## config.mk

```make
export PLATFORM = asap7
export DESIGN_NAME = hazard_unit
export DESIGN_NICKNAME = d
export VERILOG_FILES = /design/src/rtl/hazard_pkg.sv /design/src/rtl/md_busy_counter.sv /design/src/rtl/hazard_unit.sv
export SDC_FILE = /design/constraint.sdc
export NUM_CORES = 1
export LEC_CHECK = 0
export BUFFER_PORTS_ARGS = -buffer_cell BUFx2_ASAP7_75t_R
export CAP_MARGIN = 20
export CORE_UTILIZATION = 57
export CORNER = WC
export CTS_BUF_LIST = BUFx4_ASAP7_75t_R BUFx8_ASAP7_75t_R
export CTS_CLUSTER_SIZE = 12
export DETAILED_ROUTE_END_ITERATION = 16
export PLACE_DENSITY_LB_ADDON = 0.25
export SLEW_MARGIN = 15
export SYNTH_ARGS = -nofsm -noshare
export SYNTH_HDL_FRONTEND = slang
export SYNTH_HIERARCHICAL = 1
export SYNTH_MINIMUM_KEEP_SIZE = 0
export SYNTH_SLANG_ARGS = --single-unit
```

## constraint.sdc

```tcl
# times in ps, capacitances in fF
create_clock -name clk -period 720 [get_ports clk]
set_input_delay 108 -clock clk [delete_from_list [all_inputs] [get_ports clk]]
set_output_delay 108 -clock clk [all_outputs]
set_load 2 [all_outputs]
```

## src/rtl/hazard_pkg.sv

```systemverilog
// Shared widths, types and the per-source hazard test for the D-stage stall logic.
package hazard_pkg;

  localparam int REG_W    = 5;
  localparam int T_W      = 2;
  localparam int MD_CNT_W = 4;

  typedef logic [REG_W-1:0] reg_t;
  typedef logic [T_W-1:0]   tval_t;

  localparam tval_t TUSE_NONE = 2'd3;

  // E and M are OR-ed here; E-over-M priority only matters to forwarding.
  function automatic logic src_hazard(
    input reg_t  src,
    input tval_t tuse,
    input reg_t  e_a3,
    input tval_t e_tnew,
    input reg_t  m_a3,
    input tval_t m_tnew
  );
    return (src != '0) && (tuse != TUSE_NONE) &&
           (((src == e_a3) && (tuse < e_tnew)) ||
            ((src == m_a3) && (tuse < m_tnew)));
  endfunction

endpackage

```

## src/rtl/md_busy_counter.sv

```systemverilog
// Down-counter tracking the multiply/divide busy window; busy while nonzero.
module md_busy_counter
  import hazard_pkg::*;
(
  input  logic                clk,
  input  logic                reset,
  input  logic                load,
  input  logic [MD_CNT_W-1:0] value,
  input  logic                dec,
  output logic                busy
);

  logic [MD_CNT_W-1:0] md_cnt_reg;

  always_ff @(posedge clk) begin
    if (reset) begin
      md_cnt_reg <= '0;
    end else if (load) begin
      md_cnt_reg <= value;
    end else if (dec && (md_cnt_reg != '0)) begin
      md_cnt_reg <= md_cnt_reg - MD_CNT_W'(1);
    end
  end

  assign busy = (md_cnt_reg != '0);

endmodule

```

## src/rtl/hazard_unit.sv

```systemverilog
// Stall generation from shadow E/M dest/Tnew vs. D-stage Tuse.
// Define HAZARD_MD_STALL_EN to also stall HI/LO accesses during a mult/div busy window.
module hazard_unit
  import hazard_pkg::*;
#(
  parameter int MULT_CYCLES = 5,
  parameter int DIV_CYCLES  = 10
) (
  input  logic        clk,
  input  logic        reset,
  input  logic [4:0]  D_rs,
  input  logic [4:0]  D_rt,
  input  logic [1:0]  D_tuse_rs,
  input  logic [1:0]  D_tuse_rt,
  input  logic [4:0]  D_a3,
  input  logic [1:0]  D_tnew,
  input  logic        D_md_start,
  input  logic        D_md_div,
  input  logic        D_md_use,
  output logic        stall
);

  reg_t  e_a3_reg, m_a3_reg;
  tval_t e_tnew_reg, m_tnew_reg;

  reg_t  src  [2];
  tval_t tuse [2];
  logic [1:0] hz;
  logic md_hz;

  assign src[0]  = D_rs;
  assign src[1]  = D_rt;
  assign tuse[0] = D_tuse_rs;
  assign tuse[1] = D_tuse_rt;

  generate
    for (genvar gi = 0; gi < 2; gi++) begin : g_src
      assign hz[gi] = src_hazard(src[gi], tuse[gi], e_a3_reg, e_tnew_reg,
                                 m_a3_reg, m_tnew_reg);
    end
  endgenerate

  assign stall = ~reset & ((|hz) | md_hz);

  always_ff @(posedge clk) begin
    if (reset) begin
      e_a3_reg   <= '0;
      e_tnew_reg <= '0;
      m_a3_reg   <= '0;
      m_tnew_reg <= '0;
    end else begin
      if (stall) begin
        e_a3_reg   <= '0;
        e_tnew_reg <= '0;
      end else begin
        e_a3_reg   <= D_a3;
        e_tnew_reg <= D_tnew;
      end
      m_a3_reg   <= e_a3_reg;
      m_tnew_reg <= (e_tnew_reg == '0) ? '0 : e_tnew_reg - T_W'(1);
    end
  end

`ifdef HAZARD_MD_STALL_EN
  logic e_md_reg, e_div_reg;
  logic md_busy;
  logic [MD_CNT_W-1:0] md_load_val;

  always_ff @(posedge clk) begin
    if (reset) begin
      e_md_reg  <= 1'b0;
      e_div_reg <= 1'b0;
    end else begin
      e_md_reg  <= ~stall & D_md_start;
      e_div_reg <= ~stall & D_md_start & D_md_div;
    end
  end

  // The busy window starts when the op executes in E; e_md_reg covers the issue cycle itself.
  assign md_load_val = e_div_reg ? MD_CNT_W'(DIV_CYCLES) : MD_CNT_W'(MULT_CYCLES);

  md_busy_counter u_md_busy (
    .clk   (clk),
    .reset (reset),
    .load  (e_md_reg),
    .value (md_load_val),
    .dec   (1'b1),
    .busy  (md_busy)
  );

  assign md_hz = (D_md_use & (md_busy | e_md_reg)) | (D_md_start & md_busy);
`else
  logic unused_md;
  assign unused_md = ^{D_md_start, D_md_div, D_md_use, 1'(MULT_CYCLES), 1'(DIV_CYCLES)};
  assign md_hz = 1'b0;
`endif

endmodule

```

==> results_dict.tcl, run 1 <==
set metrics [dict create \
    cts_tree "built" \
    start_util 0.605 \
    antenna_left 0 \
    vias_per_cell 5.73 \
    worstMarginPinSlew_ps 100 \
    drc 0 \
    setup_violations 0 \
    firstDrtPassIters 2 \
    critPathCapture "stall" \
    numPortBuffers 23 \
    grt_pass1_wl_um 314 \
    clockRootBuffer "BUFx4" \
    arrival_ps 439 \
    tns_ps 0 \
    drtIter0Drc 5 \
    post-route-period-util 0.760 \
    grt_util_all_layers 0.0616 \
    crit_required_ps 612 \
    powerDensity_mw_per_mm2 2740 \
    hold_path_class "in -> reg" \
    cp-end-kind "output port" \
    grt_pass1_vias 856 \
    core_um2 19.1 \
    syn2layout_area_growth_pct 24.6 \
    run_status "completed" \
    utilization 0.754 \
    worstSetupStartpointType "flop" \
    syn_area_um2 11.6 \
    netlist_instances 80 \
    grt_max_degree 9 \
    syn_area_per_cell_um2 0.145 \
    clock-sinks 14 \
    cp-startpoint "e_a3_reg[2]" \
    hold_buffers 0 \
    place_congestion 0.477 \
    wl_per_cell_um 1.37 \
    fin_cells 137 \
    ioPinCount 27 \
    p_leak_nw 152 \
    finalPower_uw 39.5 \
    postCtsResizedCells 0 \
    clkSlewWorstSetupHoldPaths_ps 25 \
    clockBufferDepth 2 \
    cts.htree.levels 1 \
    slew_viol_final 0 \
    cts_buffers 3 \
    vias 785 \
    max_freq_ghz 1.83 \
    ir_drop_uv 1010 \
    routed_wl_um 188 \
    n_antenna_cell 0 \
    clock_skew_ps 2.32 \
    die_y_um 6.51 \
    ys_seq_elements 14 \
    ff2ff_path_depth 5 \
    grt-ovfl-total 0 \
    r2r-start "e_a3_reg[1]" \
    reg2reg_to "e_a3_reg[3]" \
    clk_latency_ps 69 \
    final.min_clock_period_ps 547 \
    syn_nets 106 \
    design.die.area_um2 42.3 \
    drive_gt1_frac 0.533 \
    dp_cells 134 \
    num_rows 16 \
    final_common_cell "BUFx2" \
    worst-r2r-setup-slack_ps 362 \
    maxSlewHeadroom 0.686 \
    rsz0062_at_grt "no" \
    hold_violations 0 \
    mostFrequentLayoutCells "23 x BUFx2, 14 x DFFHQNx1, 9 x XOR2x2" \
    synth_cell_type_count 21 \
    yosys_warnings 32 \
    postCtsSetupBuffers 0 \
    critPathMaxFanout 8 \
    yosysSeqAreaShare 0.353 \
    nNetsFinal 133 \
    drv_cap 0 \
    critPathKind "reg -> out" \
    die_x_um 6.51 \
    dp_hpwl_um 170 \
]
synth_stat cells, drive strengths merged:
cell	instances	share of area
XOR2	9	0.12
OR2	1	0.0076
NOR2	7	0.053
AND5	1	0.010
AND3	9	0.077
AOI21	1	0.010
AO32	1	0.010
OAI22	2	0.025
AOI22	1	0.013
OR5	4	0.040
AND4	1	0.0088
BUF	1	0.0063
OR3	3	0.023
INV	7	0.026
XNOR2	10	0.14
OA21	5	0.044
NAND2	2	0.015
MAJ	1	0.011
DFFHQN	14	0.35
report_power, final:
| group | internal, mW | switching [mW] |
|---|---|---|
| clock network | 0.00586 | 0.00505 |
| registers | 0.0188 | 0.00101 |
| logic | 0.00549 | 0.00307 |
kinds of logic after synthesis:
logic type	after synthesis	synth area share
compound gates	10	0.102
xor+xnor	19	0.267
fa+ha+maj	1	0.0113
buf+inv	8	0.0327
flops	14	0.353
simple gates	28	0.234
per-layer routing:
metal	routed length, µm	up-vias	global-route usage
M7	0	-	0
M6	0	0	0
M5	16	0	0.0461
M4	15	16	0.0190
M3	95	45	0.135
M2	61	401	0.100
M1	-	323	-
worst max-delay path: stages, from the launching register on:
cell      delay [ps]
DFFHQNx1         103
XNOR2x2           66
OR5x1             72
OAI22x1           24
AOI22x1           43
NOR2x1            24
BUFx2             36
stage by stage:
step	instance area [µm²]	hold WS, ps	setup WS [ps]
2_1_floorplan	11.6	90.9	286
3_3_place_gp	14.1	96.2	216
3_5_place_dp	14.1	97.4	212
4_1_cts	14.4	63.9	173
5_1_grt	14.4	62.5	164
6_report	14.4	64.4	173
cell type report:
type / instances / area [µm²]
Timing Repair Buffer: 23 / 1.68
Fill cell: 104 / 4.71
Sequential cell: 14 / 4.08
Tap cell: 32 / 0.933
Inverter: 7 / 0.306
Clock buffer: 3 / 0.306
Multi-Input combinational cell: 58 / 7.12
worst min-delay path by stage:
stage                     start     endpoint  slack (ps)  cells after the start
CTS                     D_a3[4]  e_a3_reg[4]          64                      2
global route            D_a3[0]  e_a3_reg[0]          63                      2
global placement    e_a3_reg[4]  m_a3_reg[4]          96                      1
detailed placement  e_a3_reg[0]  m_a3_reg[0]          97                      1
finish                  D_a3[4]  e_a3_reg[4]          64                      2
floorplan           e_a3_reg[0]  m_a3_reg[0]          91                      1
(Power assumes the default switching activity.)
==> run 2: changes to the inputs <==
--- a/config.mk
+++ b/config.mk
@@ -7,7 +7,7 @@
 export LEC_CHECK = 0
 export BUFFER_PORTS_ARGS = -buffer_cell BUFx2_ASAP7_75t_R
 export CAP_MARGIN = 20
-export CORE_UTILIZATION = 57
+export CORE_UTILIZATION = 48
 export CORNER = WC
 export CTS_BUF_LIST = BUFx4_ASAP7_75t_R BUFx8_ASAP7_75t_R
 export CTS_CLUSTER_SIZE = 12
==> constraint.sdc (replaced) <==
# times in ps, capacitances in fF
create_clock -name clk -period 450 [get_ports clk]
set_input_delay 67.5 -clock clk [delete_from_list [all_inputs] [get_ports clk]]
set_output_delay 67.5 -clock clk [all_outputs]
set_load 2 [all_outputs]
==> run 2 against run 1 <==
First-iteration DRC count grew 140%. Critical path type unchanged. Sequential share of layout area shrank 1.3 points. Clock skew grew 0.21 ps. Core utilization shrank 7.5 points. Final cell count grew 6.6%. Via count is the same. Sequential cell count is the same. Non-clock buffer count grew 6. The flow now finishes with violations (negative setup slack). Die area grew 13%. Critical path depth is the same. Routed wire length shrank 4.8%. Clock power grew 120%.
==> results_dict.tcl, run 2 (synthesis gave the netlist of run 1 again) <==
set metrics [dict create \
    run_status "finished, violations left" \
    violations "negative setup slack" \
    wl_per_cell_um 1.23 \
    grt-ovfl-total 0 \
    place_congestion 0.473 \
    finalWorstSetupSlack_ps -13.8 \
    core_um2 22.3 \
    worst-r2r-setup-slack_ps 20 \
    n_antenna_cell 0 \
    hold_slack_ps 23.1 \
    critPathKind "reg -> out" \
    critPathMaxFanout 2 \
    vias_per_cell 5.38 \
    nNetsFinal 139 \
    ir_drop_uv 1700 \
    die_x_um 6.91 \
    clock-sinks 14 \
    rsz0062_at_grt "yes" \
    antenna_left 0 \
    grtUsagem2 0.0974 \
    busiest_layer "M3" \
    slew_viol_final 0 \
    arrival_ps 396 \
    hold_path_class "in -> reg" \
    clockRootBuffer "BUFx4" \
    post-route-period-util 1.03 \
    dp_hpwl_um 163 \
    reg2reg_to "e_a3_reg[3]" \
    vias 785 \
    drv_cap 0 \
    numPortBuffers 23 \
    ff2ff_path_depth 9 \
    num_rows 17 \
    max_freq_ghz 2.16 \
    syn2layout_area_growth_pct 30.7 \
    routed_wl_um 179 \
    start_util 0.519 \
    place_area_um2 14.2 \
    cts.htree.levels 1 \
    ioPinCount 27 \
    clock_skew_ps 2.53 \
    hold_buffers 0 \
    use_m4 0.0146 \
    grt_max_degree 9 \
    cp-startpoint "m_a3_reg[0]" \
    maxSlewHeadroom 0.738 \
    cts_buffers 3 \
    clkSlewWorstSetupHoldPaths_ps 26 \
    finalPower_uw 69.6 \
    grt_pass1_vias 875 \
    firstDrtPassIters 2 \
    clk_latency_ps 69 \
    final.min_clock_period_ps 464 \
    final_common_cell "BUFx2" \
    critPathCapture "stall" \
    clockBufferDepth 2 \
    die_y_um 6.91 \
    mostFrequentLayoutCells "26 x BUFx2, 14 x DFFHQNx1, 9 x XOR2x2" \
    use_m3 0.111 \
    grt_util_all_layers 0.0527 \
    drc 0 \
    setup_violations 1 \
    crit_required_ps 383 \
    cp-end-kind "output port" \
    worstMarginPinSlew_ps 84.0 \
    hold_violations 0 \
    design.die.area_um2 47.7 \
    powerDensity_mw_per_mm2 4600 \
    final_cell_area_um2 15.1 \
    tns_ps -13.8 \
    grt_pass1_wl_um 330 \
    r2r-start "e_a3_reg[0]" \
    drtIter0Drc 12 \
    drive_gt1_frac 0.563 \
    worstSetupStartpointType "flop" \
    cts_tree "built" \
    p_leak_nw 165 \
]
## run 2: cell types whose count changed in the layout (fill, tap and decap cells not counted), sizes merged
cell  previous run  this run
BUF             26        33
## run 2: power by group
group / internal (mW) / leakage (nW) / switching, mW
Combinational: 0.00921 / 118 / 0.00488
Sequential: 0.0301 / 38.9 / 0.00152
Clock: 0.0152 / 8.25 / 0.00856
Total: 0.0545 / 165 / 0.0150
## run 2: critical path, stage by stage (launching register included)
cell and delay (ps):
DFFHQNx1 88, XNOR2x2 60, OR5x1 79, OAI22x1 29, AOI22x1 24, NOR2x1 19
BUFx3 30
## run 2: worst min-delay path by stage
stage,start,slack [ps],to,depth (start not counted)
2_1_floorplan,D_a3[0],74,e_a3_reg[0],1
3_5_place_dp,e_a3_reg[3],97,m_a3_reg[3],1
5_1_grt,D_a3[2],20,e_a3_reg[2],2
3_3_place_gp,e_a3_reg[3],98,m_a3_reg[3],1
4_1_cts,D_a3[1],22,e_a3_reg[1],2
6_report,D_a3[0],23,e_a3_reg[0],2
## run 2: area by class of cell
cell class	count	area (µm²)
fillers	127	7.17
multi-input cells	58	7.12
flip-flops and latches	14	4.08
repair buffers	29	2.16
well taps	34	0.991
clock buffers	4	0.481
inverters	7	0.306
## run 2: metrics by stage
stage,instances,utilization,worst slack [ps]
floorplan,80,-,63.7
global placement,137,0.639,49.8
detailed placement,137,0.639,48.9
CTS,145,0.675,-20.9
global route,146,0.678,-27.4
finish,146,0.678,-13.8
## run 2: routing by layer
metal,routed length (µm),vias up
M1,-,334
M2,65,403
M3,88,35
M4,11,13
M5,13,0
M6,0,0
M7,0,-
## run 2: what timing repair did
action                     CTS  global route
hold endpoints to repair     0             0
setup endpoints to repair    1             1
pin swaps                    2             2
setup buffers                4             1
cloned                       0             0
gates resized for setup      1             0
==> run 3: changes to the inputs <==
--- a/config.mk
+++ b/config.mk
@@ -12,6 +12,7 @@
 export CTS_BUF_LIST = BUFx4_ASAP7_75t_R BUFx8_ASAP7_75t_R
 export CTS_CLUSTER_SIZE = 12
 export DETAILED_ROUTE_END_ITERATION = 16
+export GPL_TIMING_DRIVEN = 0
 export PLACE_DENSITY_LB_ADDON = 0.25
 export SLEW_MARGIN = 15
 export SYNTH_ARGS = -nofsm -noshare
==> run 3 against run 2 <==
The flow still finishes with violations (negative setup slack). Combinational power about the same. Final cell count down 0.68%. Critical path type unchanged. Design area down 1.3%. Global-route usage up 0.072 points. Non-clock buffer count unchanged. Sequential power about the same. Largest cell class unchanged.
==> results_dict.tcl, run 3 (synthesis gave the netlist of run 1 again) <==
set metrics [dict create \
    critPathMaxFanout 3 \
    slowest_stage "DFFHQNx1" \
    p_comb_frac 0.225 \
    arrival_ps 396 \
    worst-path-buf-inv 1 \
    drv_cap 0 \
    grt-ovfl-total 0 \
    die_y_um 6.91 \
    place_congestion 0.476 \
    grt_pass1_vias 894 \
    numPortBuffers 22 \
    cts.htree.levels 1 \
    ir_drop_uv 1660 \
    maxSlewHeadroom 0.736 \
    cp_cell_sequence "XNOR2x2 -> OR5x1 -> OAI22x1 -> AOI22x1 -> NOR2x1 -> BUFx3" \
    num_rows 17 \
    setup_violations 1 \
    vias 782 \
    violations "negative setup slack" \
    routed_wl_um 187 \
    drc 0 \
    cp-end-kind "output port" \
    p_int_uw 48.8 \
    regArea_um2 4.08 \
    design.die.area_um2 47.7 \
    grt_util_all_layers 0.0534 \
    cp_top_family "flip-flops" \
    crit_required_ps 383 \
    cts_buffers 3 \
    run_status "finished, violations left" \
    post-route-period-util 1.03 \
    syn2layout_area_growth_pct 29.1 \
    max_freq_ghz 2.16 \
    drive_gt1_frac 0.559 \
    start_util 0.519 \
    detailroute.wirelength.m4_um 12 \
    clockRootBuffer "BUFx4" \
    cts_tree "built" \
    core_um2 22.3 \
    die_x_um 6.91 \
    n_antenna_cell 0 \
    grt_pass1_wl_um 328 \
    hold_buffers 0 \
    dp_hpwl_um 166 \
    p_leak_nw 161 \
    vias_per_cell 5.39 \
    final_common_cell "BUFx2" \
    rsz0062_at_grt "yes" \
    powerDensity_mw_per_mm2 4240 \
    critPathKind "reg -> out" \
    finalWorstSetupSlack_ps -13.1 \
    slew_viol_final 0 \
    multiInputGateArea_um2 7.12 \
    final.min_clock_period_ps 463 \
    clockBufferDepth 2 \
    antenna_left 0 \
    wl_m3_um 93 \
    m2_length_um 66 \
    worstSetupStartpointType "flop" \
    cpPeakStageDelay_ps 97 \
    mostFrequentLayoutCells "27 x BUFx2, 14 x DFFHQNx1, 9 x XOR2x2" \
    clkSlewWorstSetupHoldPaths_ps 26 \
    ioPinCount 27 \
    firstDrtPassIters 2 \
    p_clk_frac 0.275 \
    hold_violations 0 \
    switching_share 0.229 \
    place_area_um2 14.2 \
    grt_max_degree 9 \
    seqPwrFrac 0.500 \
    clock_skew_ps 3.22 \
    clk_latency_ps 69 \
    nNetsFinal 139 \
    drtIter0Drc 5 \
    final_cell_area_um2 14.9 \
    p_sw_uw 14.5 \
    finalPower_uw 63.4 \
    wl_per_cell_um 1.29 \
    hold_path_class "in -> reg" \
    worstMarginPinSlew_ps 84.4 \
    fill_cells 125 \
    clock-sinks 14 \
]
## run 3: cell count changes in the layout (fill, tap and decap cells not counted), sizes merged
cell / before / now
BUF: 33 / 32
## run 3: worst reg2reg max path, stage by stage (launching register included)
cell      delay [ps]
DFFHQNx1          92
BUFx3             39
XOR2x2            39
AND3x1            23
AO32x1            46
AOI22x1           31
BUFx2             35
BUFx2             38
AND3x2            45
## run 3: timing repair
| action | in CTS | in global routing |
|---|---|---|
| setup endpoints to repair | 1 | 1 |
| setup buffers | 5 | 1 |
| hold endpoints to repair | 0 | 0 |
| resized for setup | 1 | 0 |
| pin swaps | 2 | 2 |
## run 3: area by class of cell
type / instances / share of cell area
buffer: 1 / 0.00488
multi-input combinational: 58 / 0.476
timing repair buffer: 28 / 0.139
inverter: 7 / 0.0205
tap: 34 / 0.0663
sequential: 14 / 0.273
clock buffer: 3 / 0.0205
## run 3: final timing paths
check,endpoint,depth (start not counted),slack [ps],start
min,e_a3_reg[3],2,24,D_a3[3]
min reg2reg,m_a3_reg[3],1,96,e_a3_reg[3]
max reg2reg,e_a3_reg[2],8,45,e_a3_reg[0]
max,stall,6,-13,e_a3_reg[3]
## run 3: per-layer routing
layer,share of wire,vias up,GRT usage
M2,0.35,395,0.0910
M1,-,333,-
M6,0,0,0
M5,0.075,0,0.0350
M3,0.50,39,0.114
M7,0,-,0
M4,0.064,15,0.0197
## run 3: through the flow
stage | hold WS, ps | instances | setup TNS [ps] | util | worst slack, ps
after CTS | 24.0 | 144 | -19.4 | 0.667 | -19.4
final | 23.7 | 145 | -13.1 | 0.670 | -13.1
after global placement | 98.0 | 136 | 0 | 0.635 | 26.1
after floorplan | 73.5 | 80 | 0 | - | 63.7
after detailed placement | 97.3 | 136 | 0 | 0.635 | 23.8
after global routing | 21.3 | 145 | -30.1 | 0.670 | -30.1
## run 3: power by group through the flow
stage,registers (mW),clock network (mW),logic (mW)
3_3_place_gp,0.0327,0,0.0134
6_report,0.0317,0.0174,0.0143
2_1_floorplan,0.0325,0,0.00933
3_5_place_dp,0.0328,0,0.0136
4_1_cts,0.0318,0.0175,0.0142
5_1_grt,0.0319,0.0185,0.0149
